The PDK used here is IHP SG13G2 with a modified .lib file: the timing, capacitance and power values were changed, while the .lef, .gds and wire RC files are unchanged. All results below are for the modified .lib, and differ from what the original PDK gives.

`src/rtl/redundancy_selector.sv`:
```
// N-way hot-standby selector: conditions per-channel fault lines, counts fault episodes
// and picks the active channel using health, hysteresis, dwell and a forced override.
module redundancy_selector #(
    parameter int unsigned NCH      = 2,
    parameter int unsigned CW       = 3,
    parameter int unsigned CNT_W    = 8,
    parameter int unsigned HYST     = 2,
    parameter int unsigned DWELL    = 1024,
    parameter int unsigned RESET_CH = 0
) (
    input  logic                 clk,
    input  logic                 rst,
    input  logic [NCH-1:0]       fault_i,
    input  logic                 force_i,
    input  logic [CW-1:0]        force_ch_i,
    input  logic                 release_i,
    output logic [CW-1:0]        sel_o,
    output logic [NCH-1:0]       sel_onehot_o,
    output logic                 switch_evt_o,
    output logic [1:0]           mode_o,
    output logic                 all_fault_o,
    output logic [NCH*CNT_W-1:0] err_cnt_o
);
    localparam int unsigned DW_W = (DWELL < 1) ? 1 : $clog2(DWELL + 1);
    localparam logic [CNT_W-1:0] CntMax = {CNT_W{1'b1}};

    typedef enum logic [1:0] {
        ModeAuto     = 2'b00,
        ModeForced   = 2'b01,
        ModeAllFault = 2'b10
    } mode_e;

    logic [NCH-1:0]   s1_q, s2_q, s3_q;
    logic [NCH-1:0]   fault_s, rise;
    logic [CNT_W-1:0] cnt_q [NCH];
    logic [CNT_W-1:0] cnt_d [NCH];
    logic [CW-1:0]    sel_q, sel_d;
    logic [NCH-1:0]   onehot_q, onehot_d;
    mode_e            mode_q, mode_d;
    logic [DW_W-1:0]  dwell_q, dwell_d;
    logic             evt_q, evt_d;
    logic             all_fault_q, all_fault_d;

    logic [CW-1:0]    best_ch;
    logic [CNT_W-1:0] best_cnt;
    logic [CNT_W-1:0] sel_cnt;
    logic             best_found;
    logic             sel_faulted;
    logic             force_ok;
    logic             any_sat;
    logic             all_faulted;
    logic             margin_ok;

    assign fault_s     = s2_q;
    assign rise        = s2_q & ~s3_q;
    assign all_faulted = &fault_s;

    // Channel scan: best healthy candidate, current channel status, force legality.
    always_comb begin
        best_ch     = sel_q;
        best_cnt    = '0;
        best_found  = 1'b0;
        sel_cnt     = '0;
        sel_faulted = 1'b0;
        force_ok    = 1'b0;
        any_sat     = 1'b0;
        for (int c = 0; c < NCH; c++) begin
            if (!fault_s[c] && (!best_found || cnt_q[c] < best_cnt)) begin
                best_found = 1'b1;
                best_ch    = CW'(c);
                best_cnt   = cnt_q[c];
            end
            if (sel_q == CW'(c)) begin
                sel_cnt     = cnt_q[c];
                sel_faulted = fault_s[c];
            end
            if (force_i && force_ch_i == CW'(c) && !fault_s[c]) begin
                force_ok = 1'b1;
            end
            if (cnt_q[c] == CntMax) begin
                any_sat = 1'b1;
            end
        end
        margin_ok = 32'(sel_cnt) >= 32'(best_cnt) + HYST;
    end

    always_comb begin
        sel_d  = sel_q;
        mode_d = mode_q;
        if (force_ok) begin
            sel_d  = force_ch_i;
            mode_d = ModeForced;
        end else begin
            unique case (mode_q)
                ModeAuto: begin
                    if (all_faulted) begin
                        mode_d = ModeAllFault;
                    end else if (sel_faulted) begin
                        sel_d = best_ch;
                    end else if (dwell_q == '0 && margin_ok) begin
                        sel_d = best_ch;
                    end
                end
                ModeForced: begin
                    if (sel_faulted) begin
                        if (all_faulted) begin
                            mode_d = ModeAllFault;
                        end else begin
                            sel_d  = best_ch;
                            mode_d = ModeAuto;
                        end
                    end else if (release_i) begin
                        mode_d = ModeAuto;
                    end
                end
                ModeAllFault: begin
                    if (!all_faulted) begin
                        sel_d  = best_ch;
                        mode_d = ModeAuto;
                    end
                end
                default: mode_d = ModeAuto;
            endcase
        end

        evt_d       = (sel_d != sel_q);
        all_fault_d = (mode_d == ModeAllFault);

        // A forced write re-arms the dwell even when the channel does not change.
        if (force_ok || evt_d) begin
            dwell_d = DW_W'(DWELL);
        end else if (dwell_q != '0) begin
            dwell_d = dwell_q - DW_W'(1);
        end else begin
            dwell_d = dwell_q;
        end

        for (int c = 0; c < NCH; c++) begin
            onehot_d[c] = (sel_d == CW'(c));
        end
    end

    // Halving on saturation keeps the relative ordering between channels.
    always_comb begin
        for (int c = 0; c < NCH; c++) begin
            if (force_ok) begin
                cnt_d[c] = '0;
            end else if (any_sat) begin
                cnt_d[c] = (cnt_q[c] >> 1) + CNT_W'(rise[c]);
            end else begin
                cnt_d[c] = cnt_q[c] + CNT_W'(rise[c]);
            end
        end
    end

    always_ff @(posedge clk) begin
        if (rst) begin
            s1_q        <= '0;
            s2_q        <= '0;
            s3_q        <= '0;
            sel_q       <= CW'(RESET_CH);
            onehot_q    <= NCH'(1) << RESET_CH;
            mode_q      <= ModeAuto;
            dwell_q     <= '0;
            evt_q       <= 1'b0;
            all_fault_q <= 1'b0;
            for (int c = 0; c < NCH; c++) begin
                cnt_q[c] <= '0;
            end
        end else begin
            s1_q        <= fault_i;
            s2_q        <= s1_q;
            s3_q        <= s2_q;
            sel_q       <= sel_d;
            onehot_q    <= onehot_d;
            mode_q      <= mode_d;
            dwell_q     <= dwell_d;
            evt_q       <= evt_d;
            all_fault_q <= all_fault_d;
            for (int c = 0; c < NCH; c++) begin
                cnt_q[c] <= cnt_d[c];
            end
        end
    end

    assign sel_o        = sel_q;
    assign sel_onehot_o = onehot_q;
    assign switch_evt_o = evt_q;
    assign mode_o       = mode_q;
    assign all_fault_o  = all_fault_q;

    for (genvar g = 0; g < NCH; g++) begin : g_cnt_out
        assign err_cnt_o[g*CNT_W +: CNT_W] = cnt_q[g];
    end

endmodule

```
`config.mk`:
```
export PLATFORM = ihp-sg13g2
export DESIGN_NAME = redundancy_selector
export DESIGN_NICKNAME = d
export VERILOG_FILES = /design/src/rtl/redundancy_selector.sv
export SDC_FILE = /design/constraint.sdc
export NUM_CORES = 1
export LEC_CHECK = 0
export BUFFER_PORTS_ARGS = -buffer_cell sg13g2_buf_2
export CORE_MARGIN = 20
export CORE_UTILIZATION = 60
export CTS_CLUSTER_SIZE = 8
export DETAILED_ROUTE_END_ITERATION = 6
export GPL_TIMING_DRIVEN = 0
export LIB_FILES = /design/modified/sg13g2_stdcell_typ_1p20V_25C.lib
export PLACE_DENSITY = 0.81
export SYNTH_ARGS = -nofsm -noshare
export SYNTH_HDL_FRONTEND = slang
export SYNTH_SLANG_ARGS = --single-unit
```
`constraint.sdc`:
```
create_clock -name clk -period 6.1 [get_ports clk]
set_clock_uncertainty 0.05 [all_clocks]
set_input_delay 0.305 -clock clk [delete_from_list [all_inputs] [get_ports clk]]
set_output_delay 0.305 -clock clk [all_outputs]
set_load 0.005 [all_outputs]
```
`ihp-sg13g2_excerpts/config.mk`:
```
# Excerpt of ihp-sg13g2/config.mk
# The design's config.mk overrides what is set with ?=.
export DONT_USE_CELLS += \
sg13g2_lgcp_1 \
sg13g2_sighold \
sg13g2_slgcp_1 \
sg13g2_dfrbp_2
export CORE_MARGIN ?= 17.5
export PLACE_DENSITY ?= 0.65
export MIN_ROUTING_LAYER    ?= Metal2
export MAX_ROUTING_LAYER    ?= Metal5
```
`ihp-sg13g2_excerpts/tech.lef`:
```
# Excerpt of ihp-sg13g2/lef/sg13g2_tech.lef
LAYER Metal2
  TYPE ROUTING ;
  DIRECTION VERTICAL ;
  PITCH 0.48 ;
  WIDTH 0.20 ;
END Metal2
LAYER Metal3
  TYPE ROUTING ;
  DIRECTION HORIZONTAL ;
  PITCH 0.42 ;
  WIDTH 0.20 ;
END Metal3
LAYER Metal4
  TYPE ROUTING ;
  DIRECTION VERTICAL ;
  PITCH 0.48 ;
  WIDTH 0.20 ;
END Metal4
LAYER Metal5
  TYPE ROUTING ;
  DIRECTION HORIZONTAL ;
  PITCH 0.42 ;
  WIDTH 0.20 ;
END Metal5
# Excerpt of ihp-sg13g2/lef/sg13g2_stdcell.lef
SITE CoreSite
  CLASS CORE ;
  SIZE 0.48 BY 3.78 ;
END CoreSite
```
`ihp-sg13g2_excerpts/setRC.tcl`:
```
# Excerpt of ihp-sg13g2/setRC.tcl
# kohm/um and pF/um, for estimates until the routed wires are extracted.
set_layer_rc -layer Metal2 -resistance 2.53519E-03 -capacitance 1.69121E-04
set_layer_rc -layer Metal3 -resistance 1.54329E-03 -capacitance 1.82832E-04
set_layer_rc -layer Metal4 -resistance 6.31424E-04 -capacitance 1.66454E-04
set_layer_rc -layer Metal5 -resistance 6.84051E-04 -capacitance 8.57431E-05
set_wire_rc -signal -resistance 2.07259E-03 -capacitance 1.73072E-04
set_wire_rc -clock -resistance 2.48603E-03 -capacitance 1.44812E-04
```
`ihp-sg13g2_excerpts/modified/cells.lib`:
```
/* Modified .lib (not the original IHP SG13G2 values) */
/* An excerpt, not the whole library; the values are the modified ones that the flow read. It holds,
   for a selection of cell families, the type with the most instances after synthesis of run 1. Some
   cells of the worst setup path after synthesis of run 1 are included. Delay tables are given for
   some arcs of that path, cut to the rows and columns near its slews and loads. Where several
   tables fit an arc's edges, the slowest sets its delay; tables that set no delay on this path are
   left out. The other tables are samples, cut to their first index points. Other cells, attributes
   and tables are omitted. */
/* /design/modified/sg13g2_stdcell_typ_1p20V_25C.lib (modified) */
library (sg13g2_stdcell_typ_1p20V_25C) {
  delay_model : table_lookup;
  capacitive_load_unit (1,pf);
  leakage_power_unit : "1pW";
  time_unit : "1ns";
  voltage_unit : "1V";
  input_threshold_pct_fall : 50;
  input_threshold_pct_rise : 50;
  nom_voltage : 1.2;
  output_threshold_pct_fall : 50;
  output_threshold_pct_rise : 50;
  slew_lower_threshold_pct_fall : 20;
  slew_lower_threshold_pct_rise : 20;
  slew_upper_threshold_pct_fall : 80;
  slew_upper_threshold_pct_rise : 80;
  power_lut_template (POWER_7x7ds1) {
    variable_1 : input_transition_time;
    variable_2 : total_output_net_capacitance;
  }
  lu_table_template (TIMING_DELAY_7x7ds1) {
    variable_1 : input_net_transition;
    variable_2 : total_output_net_capacitance;
  }
  power_lut_template (passive_POWER_7x1ds1) {
    variable_1 : input_transition_time;
  }
  cell (sg13g2_a21o_1) {
    area : 12.7008;
    pin (X) {
      direction : "output";
      function : "((A1*A2)+B1)";
      timing () {
        related_pin : "A2";
        timing_sense : positive_unate;
        timing_type : combinational;
        when : "!B1";
        cell_rise (TIMING_DELAY_7x7ds1) {
          index_1 ("0.0966, 0.174");
          index_2 ("0.001, 0.0234, 0.039");
          values ( \
            "0.153284, 0.245599, 0.302671", \
            "0.184822, 0.27856, 0.335728" \
          );
        }
      }
    }
    pin (A1) {
      direction : "input";
      capacitance : 0.00301651;
      rise_capacitance : 0.00300808;
      fall_capacitance : 0.00302496;
    }
    pin (A2) {
      direction : "input";
      capacitance : 0.00311615;
      rise_capacitance : 0.00316504;
      fall_capacitance : 0.00306724;
    }
    pin (B1) {
      direction : "input";
      capacitance : 0.00292111;
      rise_capacitance : 0.00299252;
      fall_capacitance : 0.00284971;
    }
  }
  cell (sg13g2_a21oi_1) {
    area : 9.072;
    cell_leakage_power : 156.833;
    pin (Y) {
      direction : "output";
      function : "!((A1*A2)+B1)";
    }
    pin (A1) {
      direction : "input";
      capacitance : 0.00334545;
      rise_capacitance : 0.00331437;
      fall_capacitance : 0.00337653;
    }
    pin (A2) {
      direction : "input";
      capacitance : 0.00338493;
      rise_capacitance : 0.00343636;
      fall_capacitance : 0.00333351;
    }
    pin (B1) {
      direction : "input";
      capacitance : 0.0031949;
      rise_capacitance : 0.00327317;
      fall_capacitance : 0.00311665;
    }
  }
  cell (sg13g2_and2_1) {
    area : 9.072;
    cell_leakage_power : 275.22;
    pin (X) {
      direction : "output";
      function : "(A*B)";
    }
    pin (A) {
      direction : "input";
      capacitance : 0.00272054;
      rise_capacitance : 0.00272248;
      fall_capacitance : 0.00271859;
    }
    pin (B) {
      direction : "input";
      capacitance : 0.00271365;
      rise_capacitance : 0.00277077;
      fall_capacitance : 0.00265653;
    }
  }
  cell (sg13g2_and3_1) {
    area : 12.7008;
    pin (X) {
      direction : "output";
      function : "(A*B*C)";
      timing () {
        related_pin : "C";
        timing_sense : positive_unate;
        timing_type : combinational;
        cell_rise (TIMING_DELAY_7x7ds1) {
          index_1 ("0.0186, 0.0966");
          index_2 ("0.001, 0.0234");
          values ( \
            "0.188428, 0.326333", \
            "0.24156, 0.38066" \
          );
        }
      }
    }
    pin (A) {
      direction : "input";
      capacitance : 0.00271322;
      rise_capacitance : 0.0027056;
      fall_capacitance : 0.00272083;
    }
    pin (B) {
      direction : "input";
      capacitance : 0.00269042;
      rise_capacitance : 0.00273549;
      fall_capacitance : 0.00264535;
    }
    pin (C) {
      direction : "input";
      capacitance : 0.00269905;
      rise_capacitance : 0.00275697;
      fall_capacitance : 0.00264113;
    }
  }
  cell (sg13g2_buf_1) {
    area : 7.2576;
    cell_leakage_power : 246.007;
    pin (X) {
      direction : "output";
      function : "A";
    }
    pin (A) {
      direction : "input";
      capacitance : 0.00269343;
      rise_capacitance : 0.00272835;
      fall_capacitance : 0.00265852;
    }
  }
  cell (sg13g2_buf_2) {
    area : 9.072;
    pin (X) {
      direction : "output";
      function : "A";
      timing () {
        related_pin : "A";
        timing_sense : positive_unate;
        timing_type : combinational;
        cell_rise (TIMING_DELAY_7x7ds1) {
          index_1 ("0.0186, 0.0966");
          index_2 ("0.001, 0.0468");
          values ( \
            "0.0981195, 0.220854", \
            "0.16364, 0.288265" \
          );
        }
      }
    }
    pin (A) {
      direction : "input";
      capacitance : 0.00311692;
      rise_capacitance : 0.00316897;
      fall_capacitance : 0.00306487;
    }
  }
  cell (sg13g2_dfrbpq_1) {
    area : 48.9888;
    cell_leakage_power : 607.514;
    pin (Q) {
      direction : "output";
      function : "IQ";
      timing () {
        related_pin : "CLK";
        timing_sense : non_unate;
        timing_type : rising_edge;
        cell_rise (TIMING_DELAY_7x7ds1) {
          index_1 ("0.0186, 0.0966");
          index_2 ("0.0234, 0.039");
          values ( \
            "0.234849, 0.280764", \
            "0.275284, 0.321322" \
          );
        }
      }
    }
    pin (CLK) {
      direction : "input";
      capacitance : 0.00360058;
      rise_capacitance : 0.00386016;
      fall_capacitance : 0.00329775;
      internal_power () {
        rise_power (passive_POWER_7x1ds1) {
          index_1 ("0.0186, 0.0966");
          values ( \
            "0.00839557, 0.00810198" \
          );
        }
      }
    }
    pin (D) {
      direction : "input";
      capacitance : 0.00184551;
      rise_capacitance : 0.00183239;
      fall_capacitance : 0.00185864;
    }
    pin (RESET_B) {
      direction : "input";
      capacitance : 0.00661266;
      rise_capacitance : 0.00662557;
      fall_capacitance : 0.00660189;
    }
    ff (IQ,IQN) {
      clear : "RESET_B'";
      clocked_on : "CLK";
      next_state : "D";
    }
  }
  cell (sg13g2_inv_1) {
    area : 5.4432;
    cell_leakage_power : 143.647;
    pin (Y) {
      direction : "output";
      function : "!(A)";
      timing () {
        related_pin : "A";
        timing_sense : negative_unate;
        timing_type : combinational;
        cell_rise (TIMING_DELAY_7x7ds1) {
          index_1 ("0.0186, 0.0966");
          index_2 ("0.001, 0.0234, 0.039");
          values ( \
            "0.0217986, 0.0899907, 0.135825", \
            "0.0422234, 0.135022, 0.182683" \
          );
        }
      }
    }
    pin (A) {
      direction : "input";
      capacitance : 0.00410045;
      rise_capacitance : 0.00417446;
      fall_capacitance : 0.00402647;
    }
  }
  cell (sg13g2_mux2_1) {
    area : 18.144;
    cell_leakage_power : 421.24;
    pin (X) {
      direction : "output";
      function : "(!S*A0)+(S*A1)";
      timing () {
        related_pin : "A0";
        timing_sense : positive_unate;
        timing_type : combinational;
        cell_rise (TIMING_DELAY_7x7ds1) {
          index_1 ("0.0186, 0.0966");
          index_2 ("0.001, 0.0234");
          values ( \
            "0.0855388, 0.162", \
            "0.12399, 0.200812" \
          );
        }
      }
    }
    pin (A0) {
      direction : "input";
      capacitance : 0.00342008;
      rise_capacitance : 0.0034723;
      fall_capacitance : 0.00336784;
    }
    pin (A1) {
      direction : "input";
      capacitance : 0.00354807;
      rise_capacitance : 0.00360009;
      fall_capacitance : 0.00349605;
    }
    pin (S) {
      direction : "input";
      capacitance : 0.00621188;
      rise_capacitance : 0.00626881;
      fall_capacitance : 0.00615496;
    }
  }
  cell (sg13g2_nand2_1) {
    area : 7.2576;
    cell_leakage_power : 165.741;
    pin (Y) {
      direction : "output";
      function : "!(A*B)";
    }
    pin (A) {
      direction : "input";
      capacitance : 0.00279935;
      rise_capacitance : 0.00283981;
      fall_capacitance : 0.00275889;
    }
    pin (B) {
      direction : "input";
      capacitance : 0.00288878;
      rise_capacitance : 0.00300315;
      fall_capacitance : 0.00277439;
    }
  }
  cell (sg13g2_nand3_1) {
    area : 9.072;
    pin (Y) {
      direction : "output";
      function : "!(A*B*C)";
      timing () {
        related_pin : "B";
        timing_sense : negative_unate;
        timing_type : combinational;
        cell_fall (TIMING_DELAY_7x7ds1) {
          index_1 ("0.0186, 0.0966");
          index_2 ("0.001, 0.0234");
          values ( \
            "0.0661104, 0.233917", \
            "0.0983331, 0.276601" \
          );
        }
      }
    }
    pin (A) {
      direction : "input";
      capacitance : 0.00279338;
      rise_capacitance : 0.00282827;
      fall_capacitance : 0.00275849;
    }
    pin (B) {
      direction : "input";
      capacitance : 0.00291921;
      rise_capacitance : 0.00302146;
      fall_capacitance : 0.00281695;
    }
    pin (C) {
      direction : "input";
      capacitance : 0.00288979;
      rise_capacitance : 0.00300724;
      fall_capacitance : 0.00277235;
    }
  }
  cell (sg13g2_nor2_1) {
    area : 7.2576;
    cell_leakage_power : 89.5574;
    pin (Y) {
      direction : "output";
      function : "!(A+B)";
      internal_power () {
        related_pin : "B";
        rise_power (POWER_7x7ds1) {
          index_1 ("0.0186, 0.0966, 0.174");
          index_2 ("0.001, 0.0234");
          values ( \
            "0.00197527, 0.00234472", \
            "0.0019015, 0.00212074", \
            "0.00203776, 0.00210118" \
          );
        }
      }
    }
    pin (A) {
      direction : "input";
      capacitance : 0.00450021;
      rise_capacitance : 0.00445803;
      fall_capacitance : 0.00454239;
    }
    pin (B) {
      direction : "input";
      capacitance : 0.00432021;
      rise_capacitance : 0.0044293;
      fall_capacitance : 0.0042111;
    }
  }
  cell (sg13g2_nor4_2) {
    area : 21.7728;
    pin (Y) {
      direction : "output";
      function : "!(A+B+C+D)";
      timing () {
        related_pin : "D";
        timing_sense : negative_unate;
        timing_type : combinational;
        cell_rise (TIMING_DELAY_7x7ds1) {
          index_1 ("0.0186, 0.0966");
          index_2 ("0.001, 0.0468");
          values ( \
            "0.0716058, 0.390901", \
            "0.0995178, 0.420361" \
          );
        }
      }
    }
    pin (A) {
      direction : "input";
      capacitance : 0.00852314;
      rise_capacitance : 0.00842468;
      fall_capacitance : 0.00862159;
    }
    pin (B) {
      direction : "input";
      capacitance : 0.0084614;
      rise_capacitance : 0.00843572;
      fall_capacitance : 0.00848706;
    }
    pin (C) {
      direction : "input";
      capacitance : 0.00839465;
      rise_capacitance : 0.00843622;
      fall_capacitance : 0.00835308;
    }
    pin (D) {
      direction : "input";
      capacitance : 0.00819028;
      rise_capacitance : 0.00846365;
      fall_capacitance : 0.0079169;
    }
  }
  cell (sg13g2_o21ai_1) {
    area : 9.072;
    cell_leakage_power : 200.091;
    pin (Y) {
      direction : "output";
      function : "!((A1+A2)*B1)";
      timing () {
        related_pin : "A1";
        timing_sense : negative_unate;
        timing_type : combinational;
        cell_rise (TIMING_DELAY_7x7ds1) {
          index_1 ("0.0186, 0.0966");
          index_2 ("0.001, 0.0234, 0.039");
          values ( \
            "0.0728572, 0.243753, 0.360773", \
            "0.10393, 0.279075, 0.396402" \
          );
        }
      }
      internal_power () {
        related_pin : "B1";
        rise_power (POWER_7x7ds1) {
          index_1 ("0.0186, 0.0966");
          index_2 ("0.001, 0.0234");
          values ( \
            "0.00107021, 0.00139475", \
            "0.000973288, 0.00124559" \
          );
        }
      }
    }
    pin (A1) {
      direction : "input";
      capacitance : 0.0043493;
      rise_capacitance : 0.00446879;
      fall_capacitance : 0.00422981;
    }
    pin (A2) {
      direction : "input";
      capacitance : 0.00430937;
      rise_capacitance : 0.00455053;
      fall_capacitance : 0.00406822;
    }
    pin (B1) {
      direction : "input";
      capacitance : 0.00414042;
      rise_capacitance : 0.00425651;
      fall_capacitance : 0.00402434;
    }
  }
  cell (sg13g2_or2_1) {
    area : 9.072;
    cell_leakage_power : 197.619;
    pin (X) {
      direction : "output";
      function : "(A+B)";
      timing () {
        related_pin : "B";
        timing_sense : positive_unate;
        timing_type : combinational;
        cell_fall (TIMING_DELAY_7x7ds1) {
          index_1 ("0.0966, 0.174");
          index_2 ("0.001, 0.0234");
          values ( \
            "0.120337, 0.187293", \
            "0.143458, 0.21196" \
          );
        }
      }
    }
    pin (A) {
      direction : "input";
      capacitance : 0.00251812;
      rise_capacitance : 0.00250849;
      fall_capacitance : 0.00252775;
    }
    pin (B) {
      direction : "input";
      capacitance : 0.00234306;
      rise_capacitance : 0.00239594;
      fall_capacitance : 0.00229018;
    }
  }
  cell (sg13g2_tiehi) {
    area : 7.2576;
    cell_leakage_power : 60.3887;
    pin (L_HI) {
      direction : "output";
      function : "1";
    }
  }
  cell (sg13g2_xnor2_1) {
    area : 14.5152;
    cell_leakage_power : 284.36;
    pin (Y) {
      direction : "output";
      function : "!(A^B)";
      timing () {
        related_pin : "B";
        timing_sense : positive_unate;
        timing_type : combinational;
        when : "A";
        cell_rise (TIMING_DELAY_7x7ds1) {
          index_1 ("0.0186, 0.0966");
          index_2 ("0.001, 0.0234");
          values ( \
            "0.110276, 0.218532", \
            "0.162536, 0.273232" \
          );
        }
      }
    }
    pin (A) {
      direction : "input";
      capacitance : 0.00832025;
      rise_capacitance : 0.00836937;
      fall_capacitance : 0.00827113;
    }
    pin (B) {
      direction : "input";
      capacitance : 0.0075307;
      rise_capacitance : 0.00756222;
      fall_capacitance : 0.00749917;
    }
  }
}
```
# results with the modified .lib
# Cells and area after synthesis of run 1, for the excerpt's cell types
synth_cells_by_type:
  columns: ["cell_type", "count", "area_um2"]
  rows:
  - ["nor2_1", 65, 471.7]
  - ["nand2_1", 54, 391.9]
  - ["o21ai_1", 46, 417.3]
  - ["dfrbpq_1", 41, 2008.5]
  - ["a21oi_1", 36, 326.6]
  - ["inv_1", 23, 125.2]
  - ["nand3_1", 17, 154.2]
  - ["xnor2_1", 14, 203.2]
  - ["buf_1", 14, 101.6]
  - ["a21o_1", 10, 127.0]
  - ["buf_2", 10, 90.7]
  - ["or2_1", 10, 90.7]
  - ["and2_1", 9, 81.6]
  - ["mux2_1", 6, 108.9]
  - ["and3_1", 4, 50.8]
  - ["nor4_2", 1, 21.8]
  - ["tiehi", 1, 7.3]
  - ["other types (19)", 121, 1462.0]
  - ["total", 482, 6241.1]

# Worst setup path after synthesis of run 1, arc by arc
# No wires, ideal clock.
synth_launch:
  path_type: "reg2reg"
  launch_clock_arrival_ns: 0.0000
synth_path_arcs:
  columns: ["cell_type", "arc", "edges", "input_transition_ns", "load_pF", "arc_delay_ns", "out_arrival_ns"]
  rows:
  - ["dfrbpq_1", "CLK to Q", "rise to rise", 0.0000, 0.0256, 0.2318, 0.2318]
  - ["buf_16", "A to X", "rise to rise", 0.1188, 0.0403, 0.1900, 0.4218]
  - ["and3_1", "C to X", "rise to rise", 0.0500, 0.0046, 0.2320, 0.6538]
  - ["buf_4", "A to X", "rise to rise", 0.0722, 0.0181, 0.1989, 0.8527]
  - ["and3_1", "C to X", "rise to rise", 0.0654, 0.0032, 0.2337, 1.0864]
  - ["buf_2", "A to X", "rise to rise", 0.0630, 0.0160, 0.1759, 1.2623]
  - ["xnor2_1", "B to Y", "rise to rise", 0.0798, 0.0064, 0.1780, 1.4404]
  - ["a21oi_1", "A2 to Y", "rise to fall", 0.1479, 0.0028, 0.1221, 1.5624]
  - ["nand3_1", "C to Y", "fall to rise", 0.0770, 0.0030, 0.0755, 1.6379]
  - ["nand3_1", "B to Y", "rise to fall", 0.0541, 0.0065, 0.1231, 1.7610]
  - ["or2_1", "B to X", "fall to fall", 0.1090, 0.0079, 0.1448, 1.9058]
  - ["nor4_2", "D to Y", "fall to rise", 0.0447, 0.0066, 0.1201, 2.0259]
  - ["a21o_1", "A2 to X", "rise to rise", 0.1378, 0.0109, 0.2114, 2.2373]
  - ["a21oi_2", "A1 to Y", "rise to fall", 0.0782, 0.0100, 0.1022, 2.3394]
  - ["buf_8", "A to X", "fall to fall", 0.0848, 0.0522, 0.1975, 2.5369]
  - ["nor3_2", "B to Y", "fall to rise", 0.0644, 0.0018, 0.0953, 2.6322]
synth_capture:
  arrival_ns: 2.6322
  required_time_ns: 5.9074
  path_slack_ns: 3.2752

# results with the modified .lib
==> impl_results.md, run 1 <==
* Vias in the first global route at 3473
* Finish-stage setup viols at 0
* WP data arrival at 4940 ps
* Postcts setup bufs at 0
* Top FF cell, synth: dfrbpq_1
* Final period util at 76.5%
* Starting Density at 62.4%
* Crit path top cell by count: buf_1
* Status: complete, no violations
* Max-fanout violation count at 0
* DRC at 0
* CTS Buf Count at 9
* Dpl cell area at 0.00703 mm2
* Post-synthesis mux area share at 1.74%
* Crit end category: register
* CP max-delay cell: buf_1
* Vias at 3701
* Crit Path Category: register to register
* Max Cap Viol at 0
* P_leak at 0.265 uW
* Largest net degree at the start of global routing at 9
* Synth unique cells at 36
* DIE HEIGHT at 142 um
* RSZ-0062 raised after global routing: false
* Pre-antenna DRT Iters at 4
* Final ANT Viol Nets at 0
* DR WL/cell at 22.5 um
* Total Routing Usage GR at 9.44%
* CP Cell Sequence: buf_16 > buf_1 > nand2b_1 > a22oi_1 > o21ai_1 > a21o_1 > buf_4 > buf_1 > nand2_1 > buf_8 > buf_1 > mux2_1 > a221oi_1 > a21o_1 > a21o_1 > a21oi_2 > buf_8 > buf_1 > nor3_2
* Via/cell ratio at 6.15
* Relative slew slack at 81.1%
* Well tap count at 0
* F_max at 0.214 GHz
* Mapped Cells at 482
* I/O Buffers at 33
* FF-to-FF setup slack at 1430 ps
* I/O pin cnt at 34
* Placer's final routability congestion estimate at 0.496
* YS warnings at 1
* Commonest non-fill, non-tap cell in the layout: nor2_1
* Xor and xnor area share after synthesis at 4.65%
* Combinational family with the most area after synthesis: simple AND/OR/NAND/NOR gates
* Clock sink count at 41
* Final design utilization at 72.5%
* Reg clk slew, reported paths at 100 ps
* Area growth from synthesis to layout at 16.2%
* FILL cells at 523
* Setup_tns at 0 ps
* VDD IR max at 0.00125 V
* H-Tree Depth at 3
* Syn Area/Cell at 12.9 um2
* Post-DP HPWL at 10.9 mm
* Post-synthesis compound-gate area fraction at 19.3%
* First-pass GRT wire length at 21.6 mm
* Clock Root Buffer: buf_4
* Pre-CTS setup slack at 1510 ps
* Die Wd at 142 um
* Simple-Gate Fraction of Synth Area at 32.3%
* Share of cells above drive strength 1 at 13.8%
* Yosys reg bits at 41
* Bufs on Longest Clock Path at 2
* Remaining Overflow, GRT at 0
* Overall routed net length at 13.6 mm
* Final Worst Setup Slack at 1430 ps
* Die area at 0.0202 mm2
* CTS tree: built
* Commonest non-fill, non-tap cells in the layout: 65 x nor2_1, 54 x nand2_1, 46 x o21ai_1
* Count of final max-slew check failures at 0
* Initial antenna violation count at 0
* Final #Nets at 606
* Diodes inserted at 0
* Design Area, Final at 0.00725 mm2
* Crit path max fanout at 8
* Final hold viol count at 0
* Slew @ Worst Pin at 474 ps
* Clk Latency, worst-skew pair at 470 ps
* PwrDens at 75.6 mW/mm2
* DRT iter0 DRCs at 333
* Crit path time final at 4670 ps
* Startpoint class of the critical path: register
* Power Total at 548 uW
* Required time at the worst-slack endpoint at 6370 ps
* Site Rows at 26
* Mapped cell area at 0.00624 mm2
* Floorplan Core Area at 0.0100 mm2
* Hold Crit Class: input pin to register
* Max stage delay on crit path at 370 ps
* Seq/Total Area, Yosys at 32.2%
power breakdown:
group,switching (uW),internal [uW],total (uW)
clock network,78.4,38.2,117
logic,73.9,41.8,116
registers,17.0,299,316
logic make-up after synthesis:
kind of cell / count (synthesis)
AO/OA/AOI/OAI: 118
flip-flops: 41
buffers and inverters: 63
other: 1
XOR/XNOR: 20
AND/OR/NAND/NOR: 233
multiplexers: 6
state kept, by name, indices dropped and copies added, names as in the netlist:
| register | flops |
|---|---|
| cnt_q | 16 |
| s3_q | 2 |
| fault_s | 2 |
| mode_o | 2 |
| dwell_q | 11 |
| sel_onehot_o | 2 |
| s1_q | 2 |
| switch_evt_o | 1 |
| sel_o | 3 |
routing by layer:
metal	routed length [um]	vias to the layer above	part of all wire (%)	global-route usage (%)
Metal3	5700	204	42	14.2
Metal4	1180	5	8.7	0.493
Metal1	-	1866	-	-
Metal5	25	-	0.18	0
Metal2	6650	1626	49	24.3
synth_stat cells (6+ instances only):
cell	number	area share (%)
or2_1	10	1.5
nand2_1	54	6.3
inv_1	23	2.0
a22oi_1	12	2.1
xnor2_1	14	3.3
xor2_1	6	1.4
buf_1	14	1.6
o21ai_1	46	6.7
a21oi_1	36	5.2
mux2_1	6	1.7
nor3_1	23	3.3
a221oi_1	10	2.3
nand3_1	17	2.5
and2_1	9	1.3
dfrbpq_1	41	32
buf_2	10	1.5
nand2b_1	9	1.3
nand4_1	6	1.0
nor2_1	65	7.6
buf_4	12	2.8
a21o_1	10	2.0
nor2b_1	13	1.9
nor4_1	6	1.0
layout make-up:
type	instances	area, um2	share of cell area, %
Inverter	23	125	1.73
Clock inverter	7	38.1	0.525
Multi-Input combinational cell	377	3620	49.9
Buffer	40	483	6.65
Timing Repair Buffer	64	552	7.61
Clock buffer	9	131	1.80
Sequential cell	41	2010	27.7
Tie cell	41	298	4.10
critical path: cells and delay by family (launching register included):
kind,cells,cell delay (ps)
AOI/OAI and AO/OA,7,1260
buffers and inverters,8,2060
DFF,1,280
muxes,1,280
and+or+nand+nor,3,580
through the flow:
step | cells | hold slack, ps
3_5_place_dp | 583 | 233
2_1_floorplan | 522 | 224
5_1_grt | 602 | 152
4_1_cts | 601 | 13.0
3_3_place_gp | 555 | 227
6_report | 602 | 161
worst paths after layout:
path	from	endpoint	cells past startpoint
worst min-delay path	release_i	mode_o[0]	4
worst min register to register	s1_q[0]	fault_s[0]	1
worst max-delay path	cnt_q[0][3]	dwell_q[8]	19
worst max register to register	cnt_q[0][3]	dwell_q[8]	19
what timing repair did:
| action | 4_1_cts | 5_1_grt |
|---|---|---|
| gates resized for setup | 0 | 0 |
| endpoints found under the hold margin | 2 | 1 |
| hold buffers | 2 | 1 |
(Power assumes the default switching activity.)
==> run 2: changes to the inputs <==
- ABC_AREA: unset -> 1
- CORE_UTILIZATION: 60 -> 53
- PLACE_DENSITY: 0.81 -> 0.77
- clock period: 6.1 -> 3.99 ns (I/O delays scaled with it)
# results with the modified .lib
==> run 2 against run 1 <==
  * The flow now finishes with violations (setup timing)
  * Count of clock-buffer cells in the layout is the same
  * Sequential cell count is the same
  * Total power grew 90%
  * Final cell count shrank 12%
  * Fmax grew 14%
  * Critical path type unchanged
  * Sequential share of layout area grew 4.1 points
  * Wire length shrank 27%
  * Via count shrank 26%
==> impl_results.md, run 2 <==
* Status: finished with violations
* Failing checks: setup timing
* Crit end category: register
* Area of the multi-input gates at 0.00258 mm2 (-29%)
* CP max-delay cell: nand3_1
* Post-DP HPWL at 7.42 mm (-32%)
* Total Routing Usage GR at 7.20% (-2.2 points)
* Required time at the worst-slack endpoint at 4280 ps (-2090 ps)
* DRT iter0 DRCs at 152 (-54%)
* Share of cells above drive strength 1 at 19.5% (+5.7 points)
* Final ANT Viol Nets at 0 (unchanged)
* Bufs on Longest Clock Path at 2 (unchanged)
* Most common cell in the netlist: nand2_1
* Max Cap Viol at 0 (unchanged)
* Max reg flops at 16 (unchanged)
* Startpoint class of the critical path: register
* Max-fanout violation count at 0 (unchanged)
* Finish-stage setup viols at 10 (+10)
* CTS tree: built
* Crit path max fanout at 8 (unchanged)
* Max stage delay on crit path at 310 ps (-60 ps)
* RR Startpoint: fault_s[0]
* Leading area contributor after synthesis: dfrbpq_1
* Reg clk slew, reported paths at 90 ps (about the same)
* FF-to-FF path depth at 34 (+15)
* CTS Buf Count at 9 (unchanged)
* Setup crit start: fault_s[0]
* Instance count on the critical path at 34 (+15)
* Setup_tns at -996 ps (-996 ps)
* Crit path time final at 4100 ps (-571 ps)
* Buffers and inverters on the worst path at 8 (unchanged)
* Hold Crit Class: register to register
* Area growth from synthesis to layout at 26.9%
* Starting Density at 56.8% (-5.6 points)
* Yosys reg bits at 41 (unchanged)
* Final hold viol count at 0 (unchanged)
* Die Wd at 137 um (-3.6%)
* Dpl cell area at 0.00562 mm2 (-20%)
* Clk Latency, worst-skew pair at 460 ps (about the same)
* I/O Buffers at 32 (-3.0%)
* Mapped cell area at 0.00498 mm2 (-20%)
* Pre-antenna DRT Iters at 4 (unchanged)
* Die area at 0.0187 mm2 (-7.1%)
* H-Tree Depth at 3 (unchanged)
* Vias in the first global route at 2655 (-24%)
* Pre-CTS setup slack at -1060 ps (-2570 ps)
* DIE HEIGHT at 137 um (-3.6%)
* YS warnings at 1 (unchanged)
* Vias at 2752 (-26%)
* Worst Hold Launch: s1_q[0]
* Initial antenna violation count at 0 (unchanged)
* WP data arrival at 4390 ps (-550 ps)
* Clock Root Buffer: buf_4
* Top FF cell, synth: dfrbpq_1
* Well tap count at 0 (unchanged)
* P_leak at 0.248 uW (-6.6%)
* Seq/Total Area, Yosys at 40.4% (+8.2 points)
* Synth unique cells at 25 (-31%)
* Crit path top cell by count: nand2_2
* CP delay by family, top: simple AND/OR/NAND/NOR gates
* I/O pin cnt at 34 (unchanged)
* Relative slew slack at 81.9% (+0.78 points)
* Diodes inserted at 0 (unchanged)
* PwrDens at 165 mW/mm2 (+120%)
* Register area at 0.00201 mm2 (about the same)
* Post-synth top area share at 40.4% (+8.2 points)
* Syn Area/Cell at 12.4 um2 (-4.2%)
* Floorplan Core Area at 0.00875 mm2 (-12%)
* Design Area, Final at 0.00631 mm2 (-13%)
* Slew @ Worst Pin at 455 ps (-19.6 ps)
* Placer's final routability congestion estimate at 0.501 (+1.1%)
* Overall routed net length at 9.90 mm (-27%)
* VDD IR max at 0.00194 V (+55%)
* Final hold slack at 253 ps (+91.9 ps)
* FILL cells at 460 (-12%)
* Commonest non-fill, non-tap cell in the layout: nand2_1
* Mapped Cells at 401 (-17%)
* Site Rows at 24 (-7.7%)
* First-pass GRT wire length at 15.7 mm (-28%)
* DR WL/cell at 18.7 um (-17%)
* Final Worst Setup Slack at -108 ps (-1540 ps)
* Crit Path Category: register to register
* Remaining Overflow, GRT at 0 (unchanged)
* RSZ-0062 raised after global routing: true
* Final design utilization at 72.1% (-0.38 points)
* Clock sink count at 41 (unchanged)
* Commonest non-fill, non-tap cells in the layout: 77 x nand2_1, 67 x inv_1, 48 x o21ai_1
* Count of final max-slew check failures at 0 (unchanged)
* Post-synth top cells: 95 x nand2_1, 62 x inv_1, 48 x o21ai_1
* F_max at 0.244 GHz (+14%)
* Via/cell ratio at 5.21 (-15%)
* Largest net degree at the start of global routing at 9 (unchanged)
* Synth area leaders: dfrbpq_1 40%, nand2_1 14%, o21ai_1 8.8%
* Final #Nets at 532 (-12%)
* Hold path depth at 1 (-3)
* Largest reg by FF count: cnt_q
* Final period util at 103% (+26 points)
* DRC at 0 (unchanged)
[run 2: cell count changes in the layout (fill, tap and decap cells not counted), sizes merged, moves of 9 or more]
cell,previous run,this run
a21oi,40,19
a221oi,10,0
a22oi,12,3
and2,9,0
buf,110,84
inv,30,70
nand2,58,107
nor2,65,38
nor3,26,6
or2,10,1
xnor2,14,3
[run 2: cells by family (layout without fill, tap and decap cells)]
kind of cell / after synthesis / after routing / share of synthesized area, %
xor gates and xnor gates: 3 / 3 / 0.875
and+or+nand+nor: 210 / 210 / 35.4
other: 1 / 41 / 0.146
buffers and inverters: 72 / 159 / 9.30
DFF: 41 / 41 / 40.4
AOI/OAI and AO/OA: 74 / 74 / 13.9
[run 2: path summary, 6_finish.rpt]
kind / slack, ps / endpoint
setup / recovery: -110 / dwell_q[1]
hold / removal: 250 / fault_s[0]
setup reg to reg: -110 / dwell_q[1]
hold reg to reg: 250 / fault_s[0]
[run 2: final cells by class]
class | instances | area share (%)
Sequential cell | 41 | 31.8
Inverter | 63 | 5.69
Clock buffer | 9 | 2.07
Multi-Input combinational cell | 287 | 40.8
Buffer | 9 | 1.81
Clock inverter | 7 | 0.603
Timing Repair Buffer | 71 | 12.4
Tie cell | 41 | 4.71
[run 2: what timing repair did]
item                                   CTS  global route
pin swaps                               11             9
setup endpoints to repair               15            15
gates resized for setup                 29            13
endpoints found under the hold margin    4             0
setup buffers                           27             3
hold buffers                             5             0
[run 2: routing by layer]
layer	part of all wire, %	vias up	wire length [um]	GRT usage (%)
Metal2	57	1161	5670	19.6
Metal3	39	79	3860	10.4
Metal5	0	-	0	0
Metal1	-	1512	-	-
Metal4	3.7	0	365	0
[run 2: power breakdown]
| group | internal, uW | switching (uW) |
|---|---|---|
| clock network | 58.4 | 116 |
| logic | 174 | 194 |
| registers | 474 | 24.1 |
| total | 707 | 334 |
[run 2: through the flow]
step | instances | power, uW
after floorplan | 441 | 789
after global placement | 473 | 839
after detailed placement | 482 | 851
after CTS | 530 | 1050
after global routing | 528 | 1100
final | 528 | 1040
==> run 3: changes to the inputs <==
- CORE_UTILIZATION: 53 -> 55
- CTS_BUF_LIST: unset -> sg13g2_buf_8
- PLACE_DENSITY: 0.77 -> 0.8
- SLEW_MARGIN: unset -> 15
# results with the modified .lib
==> run 3 against run 2 <==
  * Highest routed layer is now Metal5
  * Critical path type unchanged
  * First-iteration DRC count unchanged
  * Final area down 0.92%
  * Count of clock-buffer cells in the layout unchanged
  * The flow still finishes with violations (setup timing)
  * Critical path depth down 3
==> impl_results.md, run 3 (same netlist as run 2, synthesis figures left out) <==
* Final hold slack at 102 ps (-151 ps)
* Site Rows at 24 (unchanged)
* Power Total at 1110 uW (+6.8%)
* Vias at 2764 (+0.44%)
* Starting Density at 58.0% (+1.2 points)
* Area of the multi-input gates at 0.00254 mm2 (-1.5%)
* Reg clk slew, reported paths at 60 ps (-30 ps)
* Crit path top cell by count: nand2_2
* Placer's final routability congestion estimate at 0.469 (-6.5%)
* Clock Root Buffer: buf_8
* I/O Buffers at 32 (unchanged)
* Crit path time final at 4190 ps (+95.3 ps)
* Failing checks: setup timing
* Max-fanout violation count at 0 (unchanged)
* Slew @ Worst Pin at 385 ps (-69.7 ps)
* DR WL/cell at 18.6 um (-0.90%)
* Share of cells above drive strength 1 at 16.9% (-2.6 points)
* CTS tree: built
* Area growth from synthesis to layout at 25.7%
* P_leak at 0.241 uW (-2.8%)
* Floorplan Core Area at 0.00858 mm2 (-2.0%)
* Largest reg by FF count: cnt_q
* FILL cells at 434 (-5.7%)
* Largest net degree at the start of global routing at 9 (unchanged)
* Crit Path Category: register to register
* Total Routing Usage GR at 7.52% (+0.32 points)
* Wl on Metal2 at 5.38 mm (-5.1%)
* Setup_tns at -1920 ps (-924 ps)
* Required time at the worst-slack endpoint at 4160 ps (-120 ps)
* Placed Cells at 482 (unchanged)
* Die Wd at 135 um (-1.3%)
* Count of final max-slew check failures at 0 (unchanged)
* First-pass GRT wire length at 15.8 mm (+0.69%)
* Hold Crit Class: input pin to register
* DIE HEIGHT at 135 um (-1.3%)
* CTS Buf Count at 9 (unchanged)
* Final Non-Filler Cells at 522 (-1.1%)
* PwrDens at 178 mW/mm2 (+7.8%)
* DRC at 0 (unchanged)
* Max Cap Viol at 0 (unchanged)
* Finish-stage setup viols at 10 (unchanged)
* Max stage delay on crit path at 310 ps (about the same)
* Initial antenna violation count at 0 (unchanged)
* Die area at 0.0183 mm2 (-2.6%)
* Clock sink count at 41 (unchanged)
* CP max-delay cell: nand3_1
* Max reg flops at 16 (unchanged)
* Relative slew slack at 84.6% (+2.8 points)
* Remaining Overflow, GRT at 0 (unchanged)
* Final #Nets at 526 (-1.1%)
* H-Tree Depth at 3 (unchanged)
* Metal3 routed WL at 3.70 mm (-4.2%)
* Overall routed net length at 9.70 mm (-2.0%)
* I/O pin cnt at 34 (unchanged)
* Vias in the first global route at 2701 (+1.7%)
* Commonest non-fill, non-tap cells in the layout: 87 x nand2_1, 68 x inv_1, 48 x o21ai_1
* Register area at 0.00201 mm2 (unchanged)
* Via/cell ratio at 5.30 (+1.6%)
* VDD IR max at 0.00167 V (-14%)
* Pre-antenna DRT Iters at 4 (unchanged)
* Final ANT Viol Nets at 0 (unchanged)
* F_max at 0.238 GHz (-2.3%)
* DR WL Metal4 at 586 um (+61%)
* DRT iter0 DRCs at 152 (unchanged)
* Final period util at 105% (+2.4 points)
* Crit end category: register
* Clk Latency, worst-skew pair at 350 ps (-110 ps)
* Bufs on Longest Clock Path at 2 (unchanged)
* RSZ-0062 raised after global routing: true
* Final Worst Setup Slack at -203 ps (-95.3 ps)
* Final hold viol count at 0 (unchanged)
* Commonest non-fill, non-tap cell in the layout: nand2_1
* Post-DP HPWL at 7.39 mm (-0.48%)
* Well tap count at 0 (unchanged)
* Status: finished with violations
* Diodes inserted at 0 (unchanged)
* Startpoint class of the critical path: register
* Crit path max fanout at 8 (unchanged)
* WP data arrival at 4370 ps (-20 ps)
## run 3: final timing paths
kind	cells after the start	start	to	slack (ps)
hold / removal	3	release_i	mode_o[0]	100
setup reg to reg	31	fault_s[0]	dwell_q[2]	-200
setup / recovery	31	fault_s[0]	dwell_q[2]	-200
hold reg to reg	1	s1_q[0]	fault_s[0]	240
## run 3: stage by stage
step                util [%]  instance area [um2]  worst slack, ps
detailed placement      65.5                 5620            -1070
global placement        64.8                 5560              169
finish                  72.9                 6260             -203
global route            72.9                 6260             -503
floorplan                  -                 5270              639
CTS                     72.5                 6220            -82.8
## run 3: layer usage
metal   part of all wire, %  global-route usage, %
Metal2                   55                   20.2
Metal4                  6.0                  0.236
Metal3                   38                   10.9
Metal5                 0.33                      0
## run 3: layout make-up
cell class	instances	area share, %
buffer	9	1.83
clock buffer	9	3.39
clock inverter	7	0.609
inverter	63	5.60
multi-input combinational	287	40.6
sequential	41	32.1
tie	41	4.76
timing repair buffer	65	11.1
## run 3: critical path: cells and delay by family (launching register included)
kind | cells | cell delay, ps
compound gates | 3 | 440
buf+inv | 7 | 1360
flops | 1 | 260
simple gates | 21 | 1930
## run 3: power by group
| part | switching, uW | internal [uW] |
|---|---|---|
| clock network | 132 | 112 |
| logic | 195 | 172 |
| registers | 23.3 | 478 |
## run 3: what timing repair did
| action | CTS | global route |
|---|---|---|
| hold buffers | 1 | 1 |
| setup buffers | 22 | 3 |
| pin swaps | 9 | 1 |
| endpoints found under the hold margin | 1 | 1 |
| setup endpoints to repair | 15 | 15 |
| gates resized for setup | 24 | 4 |
